### config.mk
export PLATFORM = ihp-sg13g2
export DESIGN_NAME = ice_uart_cmd_rx
export DESIGN_NICKNAME = d
export VERILOG_FILES = /design/src/rtl/ice_uart_cmd_rx_pkg.sv /design/src/rtl/ice_uart_cmd_rx_byte_fifo.sv /design/src/rtl/ice_uart_cmd_rx.sv
export SDC_FILE = /design/constraint.sdc
export NUM_CORES = 1
export LEC_CHECK = 0
export ABC_AREA = 1
export BUFFER_PORTS_ARGS = -buffer_cell sg13g2_buf_2
export CAP_MARGIN = 5
export CORE_ASPECT_RATIO = 0.7
export CORE_MARGIN = 20
export CORE_UTILIZATION = 60
export DETAILED_ROUTE_END_ITERATION = 6
export GPL_TIMING_DRIVEN = 0
export HOLD_SLACK_MARGIN = 0.08
export PLACE_DENSITY_LB_ADDON = 0.15
export SKIP_LAST_GASP = 1
export SLEW_MARGIN = 30
export SYNTH_ARGS = -nofsm -noshare
export SYNTH_HDL_FRONTEND = slang
export SYNTH_SLANG_ARGS = --single-unit
### constraint.sdc
create_clock -name clk -period 1.9 [get_ports clk]
set_clock_uncertainty 0.2 [all_clocks]
set_input_delay 0.19 -clock clk [delete_from_list [all_inputs] [get_ports clk]]
set_output_delay 0.19 -clock clk [all_outputs]
set_load 0.05 [all_outputs]
### src/rtl/ice_uart_cmd_rx_pkg.sv
// Shared types and constants for the ICE UART command-frame receiver.
package ice_uart_cmd_rx_pkg;

  localparam int unsigned TIMEOUT_CYCLES_DEF = 20000;
  localparam logic [7:0]  EID_UNKNOWN        = 8'hFF;

  typedef enum logic [1:0] {
    ERR_NONE     = 2'd0,
    ERR_TIMEOUT  = 2'd1,
    ERR_OVERFLOW = 2'd2,
    ERR_BUSY     = 2'd3
  } err_code_t;

  typedef enum logic [2:0] {
    S_IDLE,
    S_EID,
    S_LEN,
    S_PAYLOAD,
    S_DRAIN,
    S_DISCARD
  } state_t;

endpackage

### src/rtl/ice_uart_cmd_rx_byte_fifo.sv
// Synchronous 8-bit FIFO with flush; pointers carry one extra wrap bit for full/empty.
module ice_byte_fifo #(
  parameter int unsigned DEPTH = 16
) (
  input  logic       clk,
  input  logic       reset,
  input  logic       flush,
  input  logic       push,
  input  logic       pop,
  input  logic [7:0] din,
  output logic [7:0] dout,
  output logic       full,
  output logic       empty
);

  localparam int unsigned AW = $clog2(DEPTH);

  logic [7:0]  mem [DEPTH];
  logic [AW:0] wr_ptr;
  logic [AW:0] rd_ptr;
  logic        do_push;
  logic        do_pop;

  assign empty   = (wr_ptr == rd_ptr);
  assign full    = (wr_ptr[AW] != rd_ptr[AW]) && (wr_ptr[AW-1:0] == rd_ptr[AW-1:0]);
  assign do_pop  = pop && !empty;
  assign do_push = push && (!full || do_pop);
  assign dout    = mem[rd_ptr[AW-1:0]];

  always_ff @(posedge clk or negedge reset) begin
    if (!reset) begin
      wr_ptr <= '0;
      rd_ptr <= '0;
    end else if (flush) begin
      wr_ptr <= '0;
      rd_ptr <= '0;
    end else begin
      if (do_push) wr_ptr <= wr_ptr + (AW+1)'(1);
      if (do_pop)  rd_ptr <= rd_ptr + (AW+1)'(1);
    end
  end

  always_ff @(posedge clk) begin
    if (do_push && !flush) mem[wr_ptr[AW-1:0]] <= din;
  end

endmodule

### src/rtl/ice_uart_cmd_rx.sv
// Host command frame receiver: [type, event_id, len, payload...] -> header handshake,
// buffered payload stream, and timeout/overflow/busy error reporting.
module ice_uart_cmd_rx
  import ice_uart_cmd_rx_pkg::*;
#(
  parameter int unsigned FIFO_DEPTH     = 16,
  parameter int unsigned TIMEOUT_CYCLES = TIMEOUT_CYCLES_DEF,
  parameter int unsigned TO_W           = 15
) (
  input  logic       clk,
  input  logic       reset,
  input  logic       rx_latch,
  input  logic [7:0] rx_data,
  output logic       hdr_valid,
  input  logic       hdr_ready,
  output logic [7:0] hdr_type,
  output logic [7:0] hdr_event_id,
  output logic [7:0] hdr_len,
  output logic       pl_valid,
  input  logic       pl_ready,
  output logic [7:0] pl_data,
  output logic       pl_last,
  output logic       pl_abort,
  output logic       err_valid,
  output logic [1:0] err_code,
  output logic [7:0] err_event_id,
  output logic       busy
);

  state_t      state, state_nxt;
  err_code_t   err_det, err_code_q;
  logic        rx_latch_d;
  logic        byte_acc, byte_ok;
  logic [TO_W-1:0] to_cnt;
  logic        to_count_en, to_hit;
  logic [7:0]  rx_cnt, pop_cnt;
  logic        hdr_taken, eid_seen, busy_pend;
  logic        push, pop, flush, fifo_full, fifo_empty;

  assign byte_acc    = rx_latch && !rx_latch_d;
  assign to_count_en = state inside {S_EID, S_LEN, S_PAYLOAD, S_DISCARD};
  assign to_hit      = to_count_en && (to_cnt == TO_W'(TIMEOUT_CYCLES));
  // An expiring timeout swallows a byte edge that lands in the same cycle.
  assign byte_ok     = byte_acc && !to_hit;
  assign err_code    = err_code_q;

  ice_byte_fifo #(.DEPTH(FIFO_DEPTH)) u_fifo (
    .clk   (clk),
    .reset (reset),
    .flush (flush),
    .push  (push),
    .pop   (pop),
    .din   (rx_data),
    .dout  (pl_data),
    .full  (fifo_full),
    .empty (fifo_empty)
  );

  always_ff @(posedge clk or negedge reset) begin
    if (!reset) state <= S_IDLE;
    else        state <= state_nxt;
  end

  always_comb begin
    state_nxt = state;
    unique case (state)
      S_IDLE:    if (byte_ok) state_nxt = S_EID;
      S_EID:     if (to_hit) state_nxt = S_IDLE;
                 else if (byte_ok) state_nxt = S_LEN;
      S_LEN:     if (to_hit) state_nxt = S_IDLE;
                 else if (byte_ok) state_nxt = (rx_data == '0) ? S_DRAIN : S_PAYLOAD;
      S_PAYLOAD: if (err_det == ERR_TIMEOUT) state_nxt = S_IDLE;
                 else if (err_det == ERR_OVERFLOW) state_nxt = S_DISCARD;
                 else if (push && rx_cnt == 8'd1) state_nxt = S_DRAIN;
      S_DRAIN:   if (hdr_taken && fifo_empty)
                   state_nxt = (busy_pend || byte_ok) ? S_DISCARD : S_IDLE;
      S_DISCARD: if (to_hit) state_nxt = S_IDLE;
      default:   state_nxt = S_IDLE;
    endcase
  end

  always_comb begin
    err_det = ERR_NONE;
    push    = 1'b0;
    unique case (state)
      S_EID, S_LEN: if (to_hit) err_det = ERR_TIMEOUT;
      S_PAYLOAD: begin
        if (to_hit)                     err_det = ERR_TIMEOUT;
        else if (byte_acc && fifo_full) err_det = ERR_OVERFLOW;
        else                            push    = byte_acc;
      end
      S_DRAIN:   if (byte_acc) err_det = ERR_BUSY;
      default:   ;
    endcase
    flush    = (err_det == ERR_TIMEOUT) || (err_det == ERR_OVERFLOW);
    pl_valid = !fifo_empty && hdr_taken;
    pop      = pl_valid && pl_ready;
    pl_last  = pl_valid && (hdr_len != '0) && (pop_cnt == hdr_len - 8'd1);
    busy     = (state != S_IDLE) || hdr_valid || !fifo_empty;
  end

  always_ff @(posedge clk or negedge reset) begin
    if (!reset) begin
      rx_latch_d   <= 1'b0;
      to_cnt       <= '0;
      hdr_type     <= '0;
      hdr_event_id <= '0;
      hdr_len      <= '0;
      rx_cnt       <= '0;
      pop_cnt      <= '0;
      hdr_valid    <= 1'b0;
      hdr_taken    <= 1'b0;
      eid_seen     <= 1'b0;
      busy_pend    <= 1'b0;
      err_valid    <= 1'b0;
      err_code_q   <= ERR_NONE;
      err_event_id <= '0;
      pl_abort     <= 1'b0;
    end else begin
      rx_latch_d <= rx_latch;
      to_cnt     <= (to_count_en && !byte_acc && !to_hit) ? to_cnt + TO_W'(1) : '0;
      err_valid  <= (err_det != ERR_NONE);
      pl_abort   <= flush;
      if (err_det != ERR_NONE) begin
        err_code_q   <= err_det;
        err_event_id <= (err_det != ERR_BUSY && eid_seen) ? hdr_event_id : EID_UNKNOWN;
      end
      if (byte_ok) begin
        case (state)
          S_IDLE: begin
            hdr_type <= rx_data;
            eid_seen <= 1'b0;
          end
          S_EID: begin
            hdr_event_id <= rx_data;
            eid_seen     <= 1'b1;
          end
          S_LEN: begin
            hdr_len   <= rx_data;
            rx_cnt    <= rx_data;
            hdr_valid <= 1'b1;
          end
          default: ;
        endcase
      end
      if (push) rx_cnt  <= rx_cnt - 8'd1;
      if (pop)  pop_cnt <= pop_cnt + 8'd1;
      if (hdr_valid && hdr_ready) begin
        hdr_valid <= 1'b0;
        hdr_taken <= 1'b1;
      end
      if (state_nxt != S_DRAIN)      busy_pend <= 1'b0;
      else if (err_det == ERR_BUSY)  busy_pend <= 1'b1;
      // Frame bookkeeping is dropped whenever the frame ends, normally or by abort.
      if (flush || state_nxt inside {S_IDLE, S_DISCARD}) begin
        hdr_valid <= 1'b0;
        hdr_taken <= 1'b0;
        pop_cnt   <= '0;
      end
    end
  end

endmodule

==> metrics.txt, run 1 <==
initial DRC count between 700 and 800; Reg clk slew, reported paths roughly 0.03 ns; drt wl/cell between 30 and 40 um; sequential cell area fraction in the yosys report 55.24%; Max clock buf depth 3; fin cells 1650; total of max-cap violations 0; Warnings, synthesis 1; routability cong. 0.5289; row count 38; H-tree depth reported by CTS 2; NetSw between 1.5 and 2 mW; share of post-route cells with drive strength above 1 between 20 and 25%; Metal2 Wirelength ~23 mm; violated checks setup timing; Total Wirelength between 50 and 60 mm; sequential share of power 58.8%; diodes inserted 0; R2R cell count 13; ys flop type dfrbpq_1; die area 47510 um2; Worst-Skew Late Latency 0.30 ns; logic gate share of total power under 10%; Final Cycle Share 116.1%; synthesized instance count approximately 1.2k; IO Count 61; internal power roughly 8.6 mW; initial antenna violation count 0; Die Y roughly 190 um; vias in the first global route between 9k and 10k; crit start category flop; Clock Tree Root buf_8; Sw Ratio ~17%; WL Metal3 ~25 mm; f_max about 450 MHz; Die Width ~250 um; final setup margin -0.3056 ns; status finished with violations; maximum vdd ir drop 22.13 mV; RR Startpoint state[0]; clock share of power 35.7%; vias per cell between 6 and 7; final hold slack roughly 0.074 ns; count leader, synth nand2_1; final critical-path required period about 2.2 ns; Post-Syn Area ~19000 um2; register bit total from synthesis 213; CTS buffer count 32; CTS Sinks roughly 210; DRC 0; WHS Endpoint to_cnt[0]; first-pass GRT wire length around 70 mm; GRT Util Overall about 13%; Well-Tap Cells 0; port bufs 60; Post-synth top cells 216 x nand2_1, 213 x dfrbpq_1, 206 x o21ai_1; max-fanout violation count 0; final setup violation count 109; WHS Path Cells 1; Metal4 Wirelength between 5 and 6 mm; Worst setup EP type primary output; leakage between 500 and 600 nW; cell taking the most area after synthesis dfrbpq_1; Inst Count DP between 1k and 1.5k; Hold Violations, Final 0; core footprint ~30000 um2; Worst Hold Launch to_cnt[0]; P&R area growth vs syn 36.73%; Nets 1663; TritonCTS clock tree done; top post-synthesis cells by area dfrbpq_1 55%, o21ai_1 9.9%, nand2_1 8.3%; max-slew violations 0; initial core utilization about 62%; unrepaired setup endpoints after global routing true; Arr. time, crit path roughly 1.8 ns; hold crit path type reg2reg; largest net degree at the start of global routing 9; Slew headroom 85.94%; kind of critical path reg2out; CP max FO 2; top-area cell type share of the netlist area between 50 and 60%; pin slew with the least headroom to its limit 0.3527 ns; Critical Path RT around 1.5 ns; Reg2Reg Setup Slack -0.15 ns; syn avg cell area between 15 and 20 um2; first drt pass iteration count 5; hpwl dp roughly 34 mm; post-route ant nets 0; Fillers roughly 1k; Yosys cell types 35; CP Launch Point hdr_len[1]; vias roughly 11k; grt total ovfl 0; pwr/cell area 401.0 nW/um2; worst reg2reg path endpoint u_fifo.mem[10][0]; final design utilization between 80% and 90%
## critical path, stage by stage (launching register included)
cell and delay (ns):
dfrbpq_2 0.19, nor2_2 0.09, nand3_1 0.22, nor2_2 0.11, inv_2 0.05, nor2_2 0.08
inv_2 0.05, nor2_2 0.06, inv_2 0.04, a21oi_2 0.07, nand4_1 0.20, nor4_2 0.21
buf_8 0.14
## state kept, by name, summed over array words and instances, names as in the netlist, 2 cells and up
register	cells
pop_cnt	8
to_cnt	15
hdr_type	8
u_fifo.wr_ptr	5
hdr_event_id	8
u_fifo.rd_ptr	5
hdr_len	8
state	3
err_code	2
err_event_id	8
u_fifo.mem	128
rx_cnt	8
## layout by cell type, fill, tap and decap left out, types with 2 or more instances in the layout
cell type	count
buf_1	148
o21ai_1	206
nor3_2	12
a21o_1	3
nand2b_1	15
and3_1	2
nor4_2	14
inv_2	14
nor3_1	29
nand3_1	36
buf_8	58
nand2_2	28
nand4_1	10
nor2b_2	7
nor2b_1	17
inv_4	4
buf_4	26
nor4_1	2
nor2_2	32
buf_16	51
nand2_1	199
tiehi	128
buf_2	82
nor2_1	99
xnor2_1	18
dlygate4sd3_1	19
and2_1	4
dfrbpq_1	203
a221oi_1	2
or4_1	2
nand3b_1	2
mux2_1	4
a21oi_1	37
inv_8	3
xor2_1	4
a21oi_2	12
inv_1	94
dfrbpq_2	10
a22oi_1	12
## logic make-up after synthesis
group                     after synthesis  share of synthesized area, %
other                                   1                       0.03842
DFF                                   213                         55.24
muxes                                   4                        0.3842
xor gates and xnor gates               22                         1.690
buffers and inverters                 183                         7.251
and+or+nand+nor                       511                         22.08
AOI/OAI and AO/OA                     272                         13.32
## power groups by stage
stage | sequential [mW] | combinational, mW | clock, mW
finish | 6.09 | 0.566 | 3.70
global route | 6.09 | 0.597 | 3.81
CTS | 6.09 | 0.494 | 3.65
detailed placement | 6.14 | 0.385 | 0
global placement | 6.14 | 0.352 | 0
floorplan | 6.18 | 0.174 | 0
## cell type report
| type | count | area [um2] | area share, % |
|---|---|---|---|
| Sequential cell | 213 | 10450 | 40.47 |
| Inverter | 116 | 745.7 | 2.887 |
| Tie cell | 128 | 929.0 | 3.597 |
| Multi-Input combinational cell | 809 | 7515 | 29.10 |
| Clock buffer | 34 | 1412 | 5.465 |
| Timing Repair Buffer | 287 | 3750 | 14.52 |
| Buffer | 63 | 1025 | 3.969 |
## how the worst max path moves through the flow
stage / slack, ns / end / cells past startpoint
after floorplan: 0.02 / pl_last / 11
after global placement: -0.49 / pl_data[4] / 10
final: -0.31 / pl_last / 12
after detailed placement: -0.78 / u_fifo.mem[13][0] / 18
after global routing: -0.40 / pl_last / 12
after CTS: -0.13 / pl_last / 9
## timing repair
| item | CTS | global route |
|---|---|---|
| hold buffers | 19 | 0 |
| setup buffers | 55 | 89 |
| setup endpoints to repair | 167 | 151 |
| resized for setup | 194 | 141 |
| endpoints found under the hold margin | 39 | 0 |
| cloned | 0 | 0 |
| pin swaps | 40 | 57 |
## stage by stage
stage	worst slack [ns]	total power [mW]	TNS [ns]	cell area [um2]
6_report	-0.3056	10.36	-6.723	25830
3_3_place_gp	-0.4851	6.492	-2.665	20370
3_5_place_dp	-0.7788	6.524	-62.08	20890
5_1_grt	-0.3999	10.50	-16.77	25830
2_1_floorplan	0.01858	6.353	0	19830
4_1_cts	-0.1301	10.24	-0.3723	24190
## per-layer routing
layer / global-route usage [%] / part of all wire [%] / vias to the layer above
Metal5: 0.2293 / 0.86 / -
Metal4: 0.6606 / 9.4 / 43
Metal3: 22.86 / 46 / 699
Metal2: 27.82 / 44 / 4937
Metal1: - / - / 4879
Power figures use the tool's default switching activity.
==> run 2, diff against run 1 <==
ABC_AREA = unset   (was 1)
SETUP_SLACK_MARGIN = 0.4   (was unset)
==> run 2 against run 1 <==
- cell area fell by 2.0%
- synthesized cell count fell by 30%
- non-clock buffer count fell by 32
- utilization fell by 1.1 points
- critical endpoint is now pl_data[2]
- clock-buffer cell count did not move
- combinational power fell by 55%
- maximum frequency rose by 16%
- the flow now finishes without violations
- sequential power barely moved
- via count fell by 24%
- global-route usage fell by 1.8 points
- die area fell by 1.2%
- flip-flop and latch count did not move
==> metrics.txt, run 2 <==
fin cells 1253 (was 1650); CTS buffer count 32 (unchanged); WL Metal3 18.81 mm (was 24.61 mm); Worst setup EP type primary output (unchanged); Max clock buf depth 3 (unchanged); top-area cell type share of the netlist area 56.04% (was 55.24%); initial DRC count 535 (was 769); unrepaired setup endpoints after global routing true (unchanged); Total Wirelength 42.73 mm (was 53.59 mm); status completed (was finished with violations); first-pass GRT wire length 59.39 mm (was 70.23 mm); vias per cell 6.369 (was 6.399); Fillers 857 (was 1006); synthesized instance count 850 (was 1206); Setup TNS 0 ns (was -6.723 ns); syn avg cell area 21.91 um2 (was 15.66 um2); core footprint 30200 um2 (was 30410 um2); Well-Tap Cells 0 (unchanged); ys flop type dfrbpq_1 (unchanged); share of post-route cells with drive strength above 1 27.29% (was 21.52%); pre-CTS WS -0.5583 ns (was -0.7788 ns); initial core utilization 61.66% (was 62.13%); row count 38 (unchanged); Nets 1266 (was 1663); diodes inserted 0 (unchanged); final critical-path required period 1.900 ns (was 2.206 ns); leakage 579.3 nW (was 524.4 nW); IO Count 61 (unchanged); largest net degree at the start of global routing 9 (unchanged); CP most frequent cell buf_16 (was nor2_2); Post-Syn Area 18620 um2 (was 18890 um2); port bufs 58 (was 60); Yosys cell types 35 (unchanged); routability cong. 0.5060 (was 0.5289); Metal2 Wirelength 21.77 mm (was 23.47 mm); pwr/cell area 396.3 nW/um2 (was 401.0 nW/um2); Warnings, synthesis 1 (unchanged); final hold slack 0.09423 ns (was 0.07436 ns); Die Width 250.6 um (was 252.1 um); vias in the first global route 8081 (was 9604); first drt pass iteration count 4 (was 5); maximum vdd ir drop 9.189 mV (was 22.13 mV); top post-synthesis cells by area dfrbpq_1 56%, mux2_1 15%, mux4_1 5.9% (was dfrbpq_1 55%, o21ai_1 9.9%, nand2_1 8.3%); Die Y 187.4 um (was 188.5 um); CP max FO 7 (was 2); hold crit path type reg2reg (unchanged); H-tree depth reported by CTS 2 (unchanged); most common cell after layout, fill and taps aside dfrbpq_1 (was o21ai_1); crit start category flop (unchanged); Clock Tree Root buf_8 (unchanged); total of max-cap violations 0 (unchanged); final setup violation count 0 (was 109); pin slew with the least headroom to its limit 0.3382 ns (was 0.3527 ns); post-route ant nets 0 (unchanged); die area 46950 um2 (was 47510 um2); most frequent cells in the layout 204 x dfrbpq_1, 159 x mux2_1, 128 x tiehi (was 206 x o21ai_1, 203 x dfrbpq_1, 199 x nand2_1); max-fanout violation count 0 (unchanged); Worst-Skew Late Latency 0.30 ns (about the same); Post-synth top cells 213 x dfrbpq_1, 159 x mux2_1, 81 x nor2_1 (was 216 x nand2_1, 213 x dfrbpq_1, 206 x o21ai_1); crit-path leading delay family buffers and inverters (was simple AND/OR/NAND/NOR gates); P&R area growth vs syn 35.93% (was 36.73%); max-slew violations 0 (unchanged); DRC 0 (unchanged); drt wl/cell 34.10 um (was 32.48 um); worst-path cell chain buf_8, buf_16, buf_16, buf_16, buf_16, nand2b_2, nor2_2, o21ai_1, nand3_1, o21ai_1, buf_4 (was nor2_2, nand3_1, nor2_2, inv_2, nor2_2, inv_2, nor2_2, inv_2, a21oi_2, nand4_1, nor4_2, buf_8); CTS Sinks 213 (unchanged); worst path buffer plus inverter count 6 (was 4); vias 7980 (was 10.56k); register bit total from synthesis 213 (unchanged); sequential cell area fraction in the yosys report 56.04% (was 55.24%); initial antenna violation count 0 (unchanged); TritonCTS clock tree done (unchanged); Reg clk slew, reported paths 0.03 ns (about the same); GRT Util Overall 10.93% (was 12.77%); final setup margin 0.0003846 ns (was -0.3056 ns); grt total ovfl 0 (unchanged); kind of critical path reg2out (unchanged); max reg flops 128 (unchanged); CP max-delay cell dfrbpq_2 (was nand3_1); cell taking the most area after synthesis dfrbpq_1 (unchanged); CP max stage delay 0.19 ns (was 0.22 ns); Slew headroom 86.51% (was 85.94%); f_max 526.4 MHz (was 453.4 MHz); Metal4 Wirelength 2.039 mm (was 5.042 mm); Inst Count DP 1085 (was 1464); Final Cycle Share 99.98% (was 116.1%); Hold Violations, Final 0 (unchanged); Critical Path RT 1.51 ns (about the same); hpwl dp 26.26 mm (was 34.17 mm); count leader, synth dfrbpq_1 (was nand2_1); Arr. time, crit path 1.51 ns (was 1.82 ns)
run 2: changes by cell type after synthesis, moves of 21 or more:
cell | previous run | this run
nor2_1 | 127 | 81
nand2_1 | 216 | 57
nor3_1 | 36 | 8
xor2_1 | 4 | 26
a21oi_1 | 48 | 27
mux2_1 | 4 | 159
inv_1 | 112 | 16
mux4_1 | 0 | 29
o21ai_1 | 206 | 28
run 2: power breakdown:
group	switching [mW]	internal (mW)
Clock	1.33	2.36
Sequential	0.0238	6.07
Combinational	0.162	0.0952
Total	1.51	8.52
run 2: routing by layer:
| metal | vias to the layer above | track usage (%) | part of all wire (%) |
|---|---|---|---|
| Metal5 | - | 0.08908 | 0.24 |
| Metal4 | 21 | 0.2743 | 4.8 |
| Metal3 | 348 | 18.71 | 44 |
| Metal2 | 3768 | 25.25 | 51 |
| Metal1 | 3843 | - | - |
run 2: area by class of cell:
| cell class | instances | area [um2] | share of cell area, % |
|---|---|---|---|
| Buffer | 76 | 1403 | 5.541 |
| Clock buffer | 34 | 1412 | 5.577 |
| Inverter | 16 | 90.72 | 0.3584 |
| Multi-Input combinational cell | 544 | 7833 | 30.95 |
| Sequential cell | 213 | 10450 | 41.29 |
| Tie cell | 128 | 929.0 | 3.670 |
| Timing Repair Buffer | 242 | 3193 | 12.62 |
run 2: cells by family (layout without fill, tap and decap cells):
kind of cell / after synthesis / count (layout) / share of synthesized area (%)
other cells: 1 / 128 / 0.03898
buf+inv: 92 / 368 / 4.326
mux: 188 / 188 / 21.43
simple gates: 240 / 240 / 10.91
xor+xnor: 42 / 42 / 3.274
flops: 213 / 213 / 56.04
compound gates: 74 / 74 / 3.984
run 2: path summary, 6_finish.rpt:
kind / startpoint / to / slack (ns) / cells past startpoint
min in group asynchronous: reset / pop_cnt[7] / 0.25 / 3
hold reg to reg: eid_seen / eid_seen / 0.09 / 2
max in group asynchronous: reset / rx_latch_d / 0.68 / 5
hold / removal: eid_seen / eid_seen / 0.09 / 2
setup / recovery: u_fifo.rd_ptr[2] / pl_data[2] / 0.0004 / 11
setup reg to reg: u_fifo.rd_ptr[3] / pop_cnt[1] / 0.01 / 12
run 2: tightest hold or removal path, stage by stage (launching register included):
cell	delay [ns]
dfrbpq_1	0.18
a21oi_2	0.04
nor2_1	0.04
run 2: stage by stage:
| step | utilization [%] | instance area [um2] | power, mW |
|---|---|---|---|
| after floorplan | - | 19930 | 6.226 |
| after CTS | 80.95 | 24450 | 9.937 |
| after global placement | 67.75 | 20460 | 6.289 |
| after detailed placement | 68.95 | 20820 | 6.310 |
| after global routing | 83.81 | 25310 | 10.20 |
| final | 83.81 | 25310 | 10.03 |
run 2: timing repair:
action                                  CTS  global route
hold buffers                             13             2
endpoints found under the setup margin  214           215
endpoints found under the hold margin    33             4
pin swaps                                53            48
setup buffers                            84            35
gates resized for setup                 191            98
==> run 3, diff against run 2 <==
==> constraint.sdc (replaced) <==
create_clock -name clk -period 1.9 [get_ports clk]
set_clock_uncertainty 0.2 [all_clocks]
set_input_delay 0.095 -clock clk [delete_from_list [all_inputs] [get_ports clk]]
set_output_delay 0.095 -clock clk [all_outputs]
set_load 0.05 [all_outputs]
==> run 3 against run 2 <==
- the run now ends with setup timing unresolved
- maximum frequency down 6.5%
- sequential share of layout area up 0.051 points
- worst setup slack worse by 0.13 ns
- critical path type is now reg2reg
- largest cell class unchanged
- largest power group unchanged
- highest routed layer unchanged
==> metrics.txt, run 3 (same netlist as run 2, synthesis figures left out) <==
final design utilization 83.68% (was 83.81%); clock share of power 36.6% (was 36.7%); RR Startpoint u_fifo.rd_ptr[0] (was u_fifo.rd_ptr[3]); row count 38 (unchanged); Fillers 902 (was 857); f_max 491.9 MHz (was 526.4 MHz); pin slew with the least headroom to its limit 0.3874 ns (was 0.3382 ns); share of post-route cells with drive strength above 1 24.27% (was 27.29%); final setup violation count 133 (was 0); hpwl dp 26.96 mm (was 26.26 mm); CTS Sinks 213 (unchanged); largest net degree at the start of global routing 9 (unchanged); core footprint 30200 um2 (unchanged); drt wl/cell 34.60 um (was 34.10 um); logic gate share of total power 2.4% (was 2.6%); initial antenna violation count 0 (unchanged); vias per cell 6.412 (was 6.369); Hold Violations, Final 0 (unchanged); Well-Tap Cells 0 (unchanged); most frequent cells in the layout 206 x dfrbpq_1, 159 x mux2_1, 135 x buf_1 (was 204 x dfrbpq_1, 159 x mux2_1, 128 x tiehi); leakage 570.5 nW (was 579.3 nW); unrepaired setup endpoints after global routing true (unchanged); crit start category flop (unchanged); Sw Ratio 14.86% (was 15.06%); Die Width 250.6 um (unchanged); CTS buffer count 32 (unchanged); vias in the first global route 8128 (was 8081); violated checks setup timing; P&R area growth vs syn 35.71% (was 35.93%); Arr. time, crit path 2.02 ns (was 1.51 ns); DRC 0 (unchanged); max reg flops 128 (unchanged); status finished with violations (was completed); final critical-path required period 2.033 ns (was 1.900 ns); final setup margin -0.1327 ns (was 0.0003846 ns); post-route ant nets 0 (unchanged); Final Cycle Share 107.0% (was 99.98%); die area 46950 um2 (unchanged); first-pass GRT wire length 61.75 mm (was 59.39 mm); Die Y 187.4 um (unchanged); GRT Util Overall 11.40% (was 10.93%); total of max-cap violations 0 (unchanged); kind of critical path reg2reg (was reg2out); sequential share of power 60.9% (was 60.7%); H-tree depth reported by CTS 2 (unchanged); maximum vdd ir drop 5.677 mV (was 9.189 mV); routability cong. 0.5177 (was 0.5060); Clock Tree Root buf_8 (unchanged); max-fanout violation count 0 (unchanged); Reg2Reg Setup Slack -0.13 ns (was 0.01 ns); port bufs 58 (unchanged); Slew headroom 84.55% (was 86.51%); TritonCTS clock tree done (unchanged); NetSw 1.486 mW (was 1.511 mW); Nets 1278 (was 1266); Metal2 Wirelength 21.62 mm (was 21.77 mm); Inst Count DP 1086 (was 1085); Worst setup EP type flop (was primary output); Reg clk slew, reported paths 0.03 ns (about the same); pwr/cell area 395.6 nW/um2 (was 396.3 nW/um2); max-slew violations 0 (unchanged); Worst-Skew Late Latency 0.30 ns (about the same); internal power 8.511 mW (was 8.520 mW); R2R cell count 17 (was 12); Critical Path RT 1.89 ns (was 1.51 ns); initial DRC count 444 (was 535); CP max FO 4 (was 7); hold crit path type in2async (was reg2reg); most common cell after layout, fill and taps aside dfrbpq_1 (unchanged); Max clock buf depth 3 (unchanged); final hold slack 0.08655 ns (was 0.09423 ns); IO Count 61 (unchanged); WL Metal3 19.59 mm (was 18.81 mm); grt total ovfl 0 (unchanged); worst reg2reg path endpoint busy_pend (was pop_cnt[1]); initial core utilization 61.66% (unchanged); diodes inserted 0 (unchanged); Metal4 Wirelength 2.380 mm (was 2.039 mm); first drt pass iteration count 5 (was 4); vias 8111 (was 7980); Total Wirelength 43.77 mm (was 42.73 mm); fin cells 1265 (was 1253)
run 3: changes by cell type in the layout (fill, tap and decap cells not counted), sizes merged:
cell         change
dlygate4sd3      +2
buf             +10
run 3: routing by layer:
layer | GRT usage, % | share of wire [%] | up-vias
Metal4 | 0.9418 | 5.4 | 18
Metal5 | 0.1188 | 0.42 | -
Metal3 | 18.94 | 45 | 367
Metal1 | - | - | 3871
Metal2 | 26.34 | 49 | 3855
run 3: power groups by stage:
stage	sequential, mW	clock (mW)	combinational, mW
after global placement	6.14	0	0.154
after global routing	6.09	3.81	0.257
final	6.09	3.66	0.241
after floorplan	6.13	0	0.0930
after CTS	6.09	3.64	0.211
after detailed placement	6.14	0	0.175
run 3: worst max-delay path by stage:
stage | start | endpoint
6_report | u_fifo.rd_ptr[0] | busy_pend
4_1_cts | u_fifo.rd_ptr[2] | pl_data[2]
5_1_grt | u_fifo.rd_ptr[0] | busy_pend
3_5_place_dp | u_fifo.rd_ptr[2] | pl_data[2]
3_3_place_gp | u_fifo.rd_ptr[0] | u_fifo.mem[15][4]
2_1_floorplan | u_fifo.wr_ptr[0] | u_fifo.mem[15][1]
run 3: per-stage QoR:
stage / setup slack (ns) / power, mW / setup TNS, ns / instance area, um2
after global routing: -0.1782 / 10.16 / -14.57 / 25270
after global placement: -0.02072 / 6.292 / -0.08460 / 20340
after CTS: 0.09305 / 9.942 / 0 / 24430
final: -0.1327 / 9.998 / -5.265 / 25270
after detailed placement: -0.5384 / 6.313 / -40.53 / 20710
after floorplan: 0.2659 / 6.225 / 0 / 19820
run 3: area by class of cell:
cell class	instances	area [um2]	area share, %
inverters	16	90.72	0.3590
flip-flops and latches	213	10450	41.34
clock buffers	34	1412	5.586
repair buffers	254	3257	12.89
tie cells	128	929.0	3.676
plain buffers	76	1421	5.622
multi-input cells	544	7715	30.53
run 3: critical path: stages (launching register included):
cell	delay, ns
dfrbpq_1	0.18
buf_8	0.08
buf_16	0.07
xor2_1	0.11
nor4_2	0.13
buf_2	0.14
buf_2	0.10
buf_8	0.08
a21oi_2	0.07
a221oi_1	0.15
buf_1	0.13
buf_2	0.08
buf_1	0.08
buf_1	0.07
buf_1	0.07
buf_1	0.07
buf_2	0.09
nor3_2	0.04
run 3: timing repair:
item,4_1_cts,5_1_grt
hold endpoints to repair,60,0
setup endpoints to repair,216,220
pin swaps,45,38
setup buffers,88,40
hold buffers,17,0
resized for setup,187,76
